==> config.mk <==
export PLATFORM = asap7
export DESIGN_NAME = bpc_sng_gen
export DESIGN_NICKNAME = d
export VERILOG_FILES = /design/src/rtl/bpc_sng_gen.sv
export SDC_FILE = /design/constraint.sdc
export NUM_CORES = 1
export LEC_CHECK = 0
export BUFFER_PORTS_ARGS = -buffer_cell BUFx2_ASAP7_75t_R
export CORE_UTILIZATION = 48
export CORNER = BC
export DETAILED_ROUTE_END_ITERATION = 12
export GPL_ROUTABILITY_DRIVEN = 0
export HOLD_SLACK_MARGIN = 6.0
export PLACE_DENSITY = 0.77
export SLEW_MARGIN = 40
export SYNTH_ARGS = -nofsm -noshare
export SYNTH_HDL_FRONTEND = slang
export SYNTH_SLANG_ARGS = --single-unit
==> constraint.sdc <==
# times in ps, capacitances in fF
create_clock -name clk -period 170 [get_ports clk]
set_input_delay 34 -clock clk [delete_from_list [all_inputs] [get_ports clk]]
set_output_delay 34 -clock clk [all_outputs]
set_load 3 [all_outputs]
==> src/rtl/bpc_sng_gen.sv <==
// Bit-plane-coded SNG: N unipolar streams from binary probabilities plus NC p=0.5 streams, length set by S.
// Latency: outputs are combinational from the registered mixed-radix counter; done rises L cycles after reset.
// Backpressure: none; advances every cycle until done, then holds until reset.
module bpc_sng_gen #(
    parameter int W        = 6,
    parameter int N        = 2,
    parameter int NC       = 1,
    parameter int CORR     = 0,
    parameter int S_GROUPS = (CORR != 0) ? 1 : N,
    parameter int TW       = S_GROUPS * W + NC
) (
    input  logic                         clk,
    input  logic                         rst_n,
    input  logic [N-1:0][W-1:0]          Bxs,
    input  logic [S_GROUPS-1:0][W-1:0]   S,
    output logic [N-1:0]                 Xs,
    output logic [NC-1:0]                Xcs,
    output logic                         done
);

    // Counter layout, LSB first: cnt_c (NC bits), then one W-bit segment per group.
    logic [TW-1:0]                cnt;
    logic [TW-1:0]                cnt_nxt;
    logic [NC-1:0]                cnt_c;
    logic [S_GROUPS-1:0][W-1:0]   seg;
    logic [S_GROUPS-1:0]          at_term;
    logic [S_GROUPS:0]            carry;
    logic [N-1:0]                 hit;

    assign cnt_c = cnt[NC-1:0];
    assign seg   = cnt[TW-1:NC];

    // The >= compare keeps a segment bounded even if S is lowered below its value mid-stream.
    always_comb begin
        cnt_nxt          = cnt;
        carry            = '0;
        at_term          = '0;
        cnt_nxt[NC-1:0]  = cnt_c + NC'(1);
        carry[0]         = &cnt_c;
        for (int g = 0; g < S_GROUPS; g++) begin
            at_term[g] = (seg[g] >= S[g]);
            if (carry[g]) begin
                cnt_nxt[NC+g*W +: W] = at_term[g] ? '0 : seg[g] + W'(1);
            end
            carry[g+1] = carry[g] && at_term[g];
        end
    end

    // A carry out of the top segment marks the final state: latch done and freeze the counter.
    always_ff @(posedge clk or negedge rst_n) begin
        if (!rst_n) begin
            cnt  <= '0;
            done <= 1'b0;
        end else if (!done) begin
            if (carry[S_GROUPS]) begin
                done <= 1'b1;
            end else begin
                cnt  <= cnt_nxt;
            end
        end
    end

    // Trailing-ones count t of the segment selects bit-plane W-1-t; all-ones segment yields 0.
    always_comb begin
        Xs  = '0;
        hit = '0;
        for (int i = 0; i < N; i++) begin
            for (int j = 0; j < W; j++) begin
                if (!hit[i] && !seg[(CORR != 0) ? 0 : i][j]) begin
                    hit[i] = 1'b1;
                    Xs[i]  = Bxs[i][W-1-j];
                end
            end
        end
        if (done) begin
            Xs = '0;
        end
    end

    assign Xcs = done ? '0 : cnt_c;

endmodule

==> results of run 1 <==
timing repair:
item	4_1_cts	5_1_grt
endpoints found under the hold margin	14	0
resized for setup	7	6
hold buffers	1	0
setup buffers	11	1
pin swaps	10	3
setup endpoints to repair	17	17
critical path, cell delays in order (launching register included):
cell	delay (ps)
DFFASRHQNx1	53
OR3x1	27
OR2x2	19
NOR2x1	10
AND3x1	18
OA21x2	16
BUFx6f	12
registers in the layout, indices dropped and copies added, names as in the netlist:
| register | flops |
|---|---|
| cnt | 13 |
| done | 1 |
layer usage:
metal  share of wire  up-vias  global-route usage
M1                 -      537                   -
M2              0.30      710              0.1579
M3              0.51       96              0.1613
M4              0.10       29             0.02049
M5             0.079        0             0.03608
M6                 0        0                   0
M7                 0        -                   0
metrics by stage:
step	area, µm²	std cells	hold WS (ps)	TNS [ps]	total power [mW]
2_1_floorplan	15.83	125	17.10	-295.2	0.1381
3_3_place_gp	20.75	214	38.68	-236.5	0.1634
3_5_place_dp	20.75	214	39.13	-256.4	0.1642
4_1_cts	22.50	230	15.89	-472.5	0.2585
5_1_grt	22.72	231	14.70	-524.2	0.2648
6_report	22.72	231	14.60	-466.2	0.2582
power breakdown:
group          switching (mW)  internal, mW  total (mW)  leakage, nW
clock network          0.0434        0.0502      0.0936        0.283
registers             0.00238         0.103       0.106         1.76
logic                  0.0249        0.0338      0.0588         15.0
cells in the mapped netlist (all sizes together) (4+ instances only):
master / count / area [µm²]
AND3: 7 / 0.6124
OR4: 8 / 0.8165
DFFASRHQN: 14 / 5.307
BUF: 6 / 0.6415
AO21: 4 / 0.3645
OR2: 4 / 0.3499
OAI22: 4 / 0.5832
INV: 13 / 0.5686
NOR2: 4 / 0.3499
XNOR2: 6 / 0.9914
OA21: 9 / 0.9185
OR3: 8 / 0.7290
final cells by class:
| type | count | area [µm²] |
|---|---|---|
| sequential | 14 | 5.307 |
| clock buffer | 4 | 0.3937 |
| timing repair buffer | 68 | 5.745 |
| multi-input combinational | 78 | 8.865 |
| tap | 40 | 1.166 |
| fill | 160 | 7.319 |
| inverter | 13 | 0.6269 |
| tie | 14 | 0.6124 |
cells by family (layout without fill, tap and decap cells):
kind of cell | count (synthesis) | after routing | synth area share
AOI/OAI and AO/OA | 30 | 30 | 0.2333
xor gates and xnor gates | 9 | 9 | 0.09656
adders and majority gates | 2 | 2 | 0.01721
buffers and inverters | 19 | 85 | 0.07935
DFF | 14 | 14 | 0.3480
other | 1 | 14 | 0.002868
and+or+nand+nor | 37 | 37 | 0.2228
final timing paths:
path / to / slack [ps] / cells past startpoint / startpoint
min in group clk: cnt[0] / 46 / 1 / cnt[0]
worst min-delay path: done / 15 / 2 / rst_n
worst min register to register: cnt[0] / 46 / 1 / cnt[0]
max in group asynchronous: cnt[1] / 144 / 2 / rst_n
worst max register to register: cnt[4] / -33 / 6 / cnt[7]
worst max-delay path: Xs[1] / -53 / 6 / cnt[7]
==> out/qor.csv, run 1 <==
stage;metric;value;unit
status;status;finished, violations left;
status;violations;setup timing;
finish;syn_to_final_growth;48.94;%
timing;finalWorstSetupSlack;-52.58;ps
routing;drc;0;
routing;wl;342;µm
die;dieArea;58.31;µm²
routing;via_count;1372;
placement;port_buffers;29;
clocking;cts_sinks;14;
logic_synthesis;netlist_instances;112;
clocking;clock_latency;32;ps
routing;drtIter0Drc;38;
logic_synthesis;async_flop_share;1.000;
timing;rsz0062_at_grt;true;
logic_synthesis;ys_seq_area_frac;0.3480;
routing;dr.pass1.iters;4;
worst_setup_path;worst-path-max-fanout;4;
grt;grt_pass1_wl;591;µm
worst_setup_path;criticalPathCategory;reg2out;
timing;fin_crit_sh;1.309;
finish;drive_gt1_frac;0.5812;
timing;final_hold_viol_count;0;
timing;min_period;222.6;ps
timing;finClkSkew;2.411;ps
placement;dp_hpwl;264;µm
routing;wl_m3;176;µm
routing;drt-m2-wl;102;µm
routing;route.m4.wl;35;µm
logic_synthesis;synthDistinctLibCells;30;
clocking;numCtsBuffers;3;
routing;ant_nets;0;
grt;grt_use_total;0.07694;
die;coreArea;30.03;µm²
worst_setup_path;end_kind;primary output;
routing;vias_per_cell;5.939;
routing;detail_route.wl_per_cell;1.481;µm
timing;max_clock_freq;4.493;GHz
finish;final_nets;218;
worst_hold_path;hp-class;in2async;
grt;grt_pass1_vias;1410;
finish;final_util;0.7563;
logic_synthesis;synth_top_flop_cell;DFFASRHQNx1;
clocking;clkTransAtPathRegs;20;ps
logic_synthesis;synth_seq_cells;14;
timing;worstMarginPinSlew;46.46;ps
power_and_ir_drop;p_per_area;11370;nW/µm²
logic_synthesis;syn_area;15.25;µm²
clocking;cts_root_buf;BUFx2;
grt;grt_max_degree;15;
flow_run;cap_violations;0;
worst_setup_path;worst_ep_required_time;136;ps
power_and_ir_drop;leakage;17.05;nW
logic_synthesis;avgSynthCellArea;0.1362;µm²
worst_setup_path;cp-start-kind;flip-flop;
die;fp.dieH;7.636;µm
placement;post-place-ws;-24.31;ps
logic_synthesis;yosysWarnings;1;
clocking;cts.path.max_buffers;2;
finish;layout_commonest_cell;BUFx3;
clocking;cts_max_level;1;
timing;maxSlewViolCount;0;
die;die_x;7.636;µm
finish;final_cell_mix;BUFx3, BUFx2, DFFASRHQNx1, TIEHIx1;
worst_setup_path;cp.arrival;189;ps
die;start_util;0.5078;
die;io_pins;30;
die;fp-row-count;20;
timing;setup_viol;16;
finish;antennaDiodeCount;0;
timing;relSlewSlack;0.8548;
power_and_ir_drop;ir_worst_vdd;10.05;mV
clocking;cts_tree;done;
grt;grt_overflow_total;0;
Note: power is estimated with default switching activity, not from simulation.
==> run 2: changes to the inputs <==
--- a/config.mk
+++ b/config.mk
@@ -10,9 +10,9 @@
 export CORNER = BC
 export DETAILED_ROUTE_END_ITERATION = 12
 export GPL_ROUTABILITY_DRIVEN = 0
-export HOLD_SLACK_MARGIN = 6.0
 export PLACE_DENSITY = 0.77
 export SLEW_MARGIN = 40
 export SYNTH_ARGS = -nofsm -noshare
 export SYNTH_HDL_FRONTEND = slang
 export SYNTH_SLANG_ARGS = --single-unit
+export TNS_END_PERCENT = 1
==> run 2 against run 1 <==
Net effect: the flow still finishes with violations (setup timing); flip-flop and latch count unchanged; clock power decreased by 2.9%; global-route usage is 0.26 points lower; fmax is 0.21% lower; sequential power hardly changed; setup slack got worse by 0.47 ps; sequential share of layout area is 0.65 points higher; first-iteration DRC count shrank 21%; combinational power is 1% lower; clock skew decreased by 0.14 ps; power down 1.5%; final cell count shrank 2.6%; critical endpoint is now Xs[0]; largest cell class unchanged.
==> out/qor.csv, run 2 (synthesized netlist as in run 1, its figures left out) <==
stage;metric;value;unit;change
die;io_pins;30;;unchanged
finish;final_area;22.10;µm²;-2.7%
grt;grt_max_degree;15;;unchanged
worst_setup_path;r2r_cells;7;;+1
worst_setup_path;worst_ep_required_time;136;ps;about the same
die;fp.dieH;7.636;µm;unchanged
routing;dr.pass1.iters;3;;-1
worst_setup_path;crit_slowest_cell;DFFASRHQNx1;;
timing;fin_crit_sh;1.312;;+0.002762
routing;wl;332;µm;-2.9%
timing;relSlewSlack;0.8128;;-0.04199
timing;max_clock_freq;4.483;GHz;-0.21%
clocking;cts.path.max_buffers;2;;unchanged
worst_setup_path;reg2reg_slack;-43;ps;-10 ps
worst_setup_path;worst-path-max-fanout;4;;unchanged
die;start_util;0.5078;;unchanged
clocking;cts_tree;done;;
finish;syn_to_final_growth;44.93;%;
finish;largest_register_ff_count;13;;unchanged
clocking;clkTransAtPathRegs;18;ps;-2 ps
routing;detail_route.wl_per_cell;1.476;µm;-0.34%
routing;drc;0;;unchanged
finish;layout_commonest_cell;BUFx3;;
placement;post-place-ws;-27.11;ps;-2.801 ps
clocking;cts_root_buf;BUFx2;;
clocking;cts_max_level;1;;unchanged
grt;grt_pass1_wl;565;µm;-4.4%
worst_setup_path;slowest_delay;51;ps;-2 ps
routing;ant_nets;0;;unchanged
finish;regMostFlops;cnt;;
status;status;finished, violations left;;
routing;drtIter0Drc;30;;-21%
worst_setup_path;cp.arrival;189;ps;about the same
grt;grt_use_total;0.07434;;-0.002607
routing;vias_per_cell;5.724;;-3.6%
worst_hold_path;hp-class;in2async;;
timing;setup_viol;17;;+1
worst_setup_path;path_cells;OR3x1 > NOR2x1 > AND4x1 > OR4x1 > OA21x2 > BUFx6f;;
timing;finClkSkew;2.273;ps;-0.1378 ps
placement;dp_hpwl;264.6;µm;+0.23%
die;fp-row-count;20;;unchanged
finish;top_regs;cnt (13), done (1);;
finish;final_nets;212;;-2.8%
timing;rsz0062_at_grt;true;;
grt;grt_pass1_vias;1349;;-4.3%
timing;tns;-599.6;ps;-133.4 ps
finish;final_cell_mix;BUFx3, BUFx2, DFFASRHQNx1, TIEHIx1, INVx1;;
die;dieArea;58.31;µm²;unchanged
clocking;cts_sinks;14;;unchanged
placement;place_area;20.75;µm²;unchanged
placement;port_buffers;29;;unchanged
clocking;numCtsBuffers;3;;unchanged
finish;drive_gt1_frac;0.5459;;-0.03521
timing;maxSlewViolCount;0;;unchanged
finish;antennaDiodeCount;0;;unchanged
worst_setup_path;criticalPathCategory;reg2out;;
worst_setup_path;rr_startpoint;cnt[2];;
power_and_ir_drop;leakage;16.09;nW;-5.6%
flow_run;cap_violations;0;;unchanged
worst_setup_path;cp-start-kind;flip-flop;;
timing;finalWorstSetupSlack;-53.05;ps;-0.4695 ps
worst_setup_path;r2r-end;cnt[11];;
timing;worstMarginPinSlew;59.90;ps;+13.44 ps
worst_setup_path;end_kind;primary output;;
grt;grt_overflow_total;0;;unchanged
timing;min_period;223.0;ps;+0.4695 ps
routing;via_count;1288;;-6.1%
timing;final_hold_viol_count;0;;unchanged
die;die_x;7.636;µm;unchanged
power_and_ir_drop;ir_worst_vdd;5.599;mV;-44%
clocking;clock_latency;31;ps;about the same
status;violations;setup timing;;
power_and_ir_drop;p_per_area;11510;nW/µm²;+1.3%
die;coreArea;30.03;µm²;unchanged
## run 2: cell types whose count changed in the layout (fill, tap and decap cells not counted)
cell,delta
BUFx3,-8
INVx2,-3
NAND2x2,-1
BUFx2,+1
INVx1,+3
BUFx4f,+1
NAND2x1,+1
## run 2: area by class of cell
class                      count  area (µm²)
multi-input combinational     78       8.806
sequential                    14       5.307
clock buffer                   4      0.3937
inverter                      13      0.5832
tap                           40       1.166
timing repair buffer          62       5.234
fill                         164       7.932
tie                           14      0.6124
## run 2: worst max-delay path, delay by kind of cell (launching register included)
kind | cells | cell delay [ps]
and+or+nand+nor | 4 | 77
DFF | 1 | 51
buffers and inverters | 1 | 12
AOI/OAI and AO/OA | 1 | 17
## run 2: power by group
group	switching (mW)	internal (mW)
clock network	0.0407	0.0501
registers	0.00180	0.104
logic	0.0249	0.0333
total	0.0675	0.187
## run 2: stage by stage
stage               hold WS, ps    util  power, mW  cells
finish                    4.788  0.7359     0.2544    225
global route              4.457  0.7359     0.2623    225
CTS                       5.344  0.7301     0.2542    223
detailed placement        38.76  0.6908     0.1639    214
global placement          38.58  0.6908     0.1634    214
floorplan                 17.10       -     0.1381    125
## run 2: what timing repair did
item / CTS / global route
pin swaps: 12 / 5
setup buffers: 5 / 2
setup endpoints to repair: 17 / 17
gates resized for setup: 8 / 0
hold buffers: 0 / 0
## run 2: metal layers
layer,vias up,routed length [µm],track usage,share of wire
M5,0,15,0.03102,0.045
M1,526,-,-,-
M2,688,126,0.1598,0.38
M7,-,0,0,0
M4,13,23,0.02120,0.069
M3,61,168,0.1516,0.51
M6,0,0,0,0
## run 2: worst max-delay path by stage
stage / startpoint / endpoint / slack [ps]
2_1_floorplan: cnt[7] / cnt[4] / -25
3_3_place_gp: cnt[1] / Xs[0] / -23
3_5_place_dp: cnt[2] / Xs[0] / -27
4_1_cts: cnt[8] / Xs[1] / -53
5_1_grt: cnt[2] / Xs[0] / -57
6_report: cnt[3] / Xs[0] / -53
==> run 3: changes to the inputs <==
--- a/config.mk
+++ b/config.mk
@@ -11,6 +11,7 @@
 export DETAILED_ROUTE_END_ITERATION = 12
 export GPL_ROUTABILITY_DRIVEN = 0
 export PLACE_DENSITY = 0.77
+export SKIP_LAST_GASP = 1
 export SLEW_MARGIN = 40
 export SYNTH_ARGS = -nofsm -noshare
 export SYNTH_HDL_FRONTEND = slang
==> run 3 against run 2 <==
Net effect: core utilization decreased by 0.53 points; the run still ends with setup timing unresolved; critical path type unchanged; via count grew 0.47%; clock-buffer cell count stayed put; routed wire length down 0.30%; cell area is 0.73% lower; register-to-register slack worse by 3 ps; critical endpoint unchanged; largest cell class unchanged.
==> out/qor.csv, run 3 (synthesized netlist as in run 1, its figures left out) <==
stage;metric;value;unit;change
clocking;clkTransAtPathRegs;18;ps;about the same
routing;wl;331;µm;-0.30%
worst_setup_path;critPathTopFamily;simple AND/OR/NAND/NOR gates;;
status;status;finished, violations left;;
grt;grt_use_total;0.07396;;-0.0003711
finish;syn_to_final_growth;43.88;%;
timing;finClkSkew;2.281;ps;+0.008220 ps
power_and_ir_drop;p_total;254.0;µW;-0.15%
clocking;cts_tree;done;;
worst_hold_path;hp-class;in2async;;
finish;nFillCells;164;;unchanged
worst_setup_path;cp-start-kind;flip-flop;;
finish;final_cell_mix;BUFx3, BUFx2, DFFASRHQNx1, TIEHIx1, INVx1;;
placement;dp_hpwl;264.6;µm;unchanged
worst_setup_path;path_cells;OR3x1 > NOR2x1 > AND4x1 > OR4x1 > OA21x2 > BUFx6f;;
finish;multi_input_area;8.704;µm²;-1.2%
power_and_ir_drop;p_per_area;11580;nW/µm²;+0.58%
routing;drtIter0Drc;40;;+33%
clocking;cts_max_level;1;;unchanged
worst_setup_path;r2r_cells;7;;unchanged
finish;antennaDiodeCount;0;;unchanged
clocking;ctsHoldBuffers;0;;unchanged
timing;worstMarginPinSlew;61.49;ps;+1.587 ps
timing;setup_viol;17;;unchanged
routing;drc;0;;unchanged
timing;finalWorstSetupSlack;-53.08;ps;-0.03730 ps
die;dieArea;58.31;µm²;unchanged
power_and_ir_drop;leakage;15.91;nW;-1.1%
routing;detail_route.wl_per_cell;1.471;µm;-0.30%
clocking;cts_root_buf;BUFx2;;
finish;final_util;0.7306;;-0.005339
die;fp.dieH;7.636;µm;unchanged
die;coreArea;30.03;µm²;unchanged
placement;post-place-ws;-27.11;ps;unchanged
power_and_ir_drop;ir_worst_vdd;5.591;mV;-0.14%
worst_setup_path;crit_slowest_cell;DFFASRHQNx1;;
worst_setup_path;worstSetupPathDepth;6;;unchanged
worst_setup_path;cp_num_buf_inv;1;;unchanged
routing;vias_per_cell;5.751;;+0.47%
finish;top_regs;cnt (13), done (1);;
timing;maxSlewViolCount;0;;unchanged
grt;grt_max_degree;15;;unchanged
finish;regMostFlops;cnt;;
timing;min_period;223.1;ps;+0.03730 ps
clocking;numCtsBuffers;3;;unchanged
worst_setup_path;cp.arrival;189;ps;about the same
finish;largest_register_ff_count;13;;unchanged
worst_setup_path;worst_ep_required_time;136;ps;about the same
timing;final_hold_viol_count;0;;unchanged
placement;placed_cells;214;;unchanged
timing;rsz0062_at_grt;true;;
timing;max_clock_freq;4.483;GHz;about the same
finish;drive_gt1_frac;0.5459;;unchanged
die;start_util;0.5078;;unchanged
die;io_pins;30;;unchanged
grt;grt_pass1_vias;1341;;-0.59%
timing;fin_crit_sh;1.312;;about the same
finish;final_nets;212;;unchanged
flow_run;cap_violations;0;;unchanged
timing;tns;-650.4;ps;-50.79 ps
finish;regArea;5.307;µm²;unchanged
routing;ant_nets;0;;unchanged
grt;grt_pass1_wl;562;µm;-0.53%
worst_setup_path;criticalPathCategory;reg2out;;
timing;relSlewSlack;0.8079;;-0.004961
clocking;cts.path.max_buffers;2;;unchanged
routing;via_count;1294;;+0.47%
routing;dr.pass1.iters;2;;-1
status;violations;setup timing;;
clocking;clock_latency;31;ps;about the same
clocking;cts_sinks;14;;unchanged
finish;layout_commonest_cell;BUFx3;;
finish;fin_cells;225;;unchanged
grt;grt_overflow_total;0;;unchanged
die;die_x;7.636;µm;unchanged
die;fp-row-count;20;;unchanged
worst_setup_path;worst-path-max-fanout;4;;unchanged
worst_setup_path;slowest_delay;51;ps;about the same
placement;port_buffers;29;;unchanged
worst_setup_path;end_kind;primary output;;
==> run 3: through the flow <==
stage / hold WS [ps] / cell area (µm²)
3_5_place_dp: 38.76 / 20.75
3_3_place_gp: 38.58 / 20.75
2_1_floorplan: 17.10 / 15.83
6_report: 4.871 / 21.94
5_1_grt: 4.457 / 21.94
4_1_cts: 5.344 / 21.77
==> run 3: path summary, 6_finish.rpt <==
check | from | end | slack, ps
setup / recovery | cnt[2] | Xs[0] | -53
hold / removal | rst_n | cnt[3] | 5
setup reg to reg | cnt[2] | cnt[11] | -46
hold reg to reg | cnt[0] | cnt[0] | 43
max in group asynchronous | rst_n | cnt[8] | 155
min in group clk | cnt[0] | cnt[0] | 43
==> run 3: what timing repair did <==
action | 4_1_cts | 5_1_grt
gates resized for setup | 6 | 0
setup endpoints to repair | 17 | 17
setup buffers | 5 | 2
pin swaps | 4 | 5
==> run 3: layout make-up <==
class | instances | share of cell area
tie | 14 | 0.02791
inverter | 13 | 0.02658
multi-input combinational | 78 | 0.3967
timing repair buffer | 62 | 0.2359
sequential | 14 | 0.2419
clock buffer | 4 | 0.01794
tap | 40 | 0.05316
==> run 3: worst reg2reg max path, delay by kind of cell (launching register included) <==
family / cells / stage delay, ps
compound gates: 3 / 66
flops: 1 / 51
simple gates: 1 / 29
buf+inv: 2 / 33
xor+xnor: 1 / 25
==> run 3: metal layers <==
layer	track usage	part of all wire	vias up	wire length, µm
M1	-	-	525	-
M2	0.1591	0.39	698	129
M3	0.1505	0.50	59	166
M4	0.02120	0.060	12	20
M5	0.03102	0.042	0	14
M6	0	0	0	0
M7	0	0	-	0
==> run 3: power by group <==
part | internal, mW | leakage (nW) | switching, mW
sequential | 0.104 | 1.76 | 0.00176
clock | 0.0501 | 0.283 | 0.0407
combinational | 0.0332 | 13.9 | 0.0247
total | 0.187 | 15.9 | 0.0671
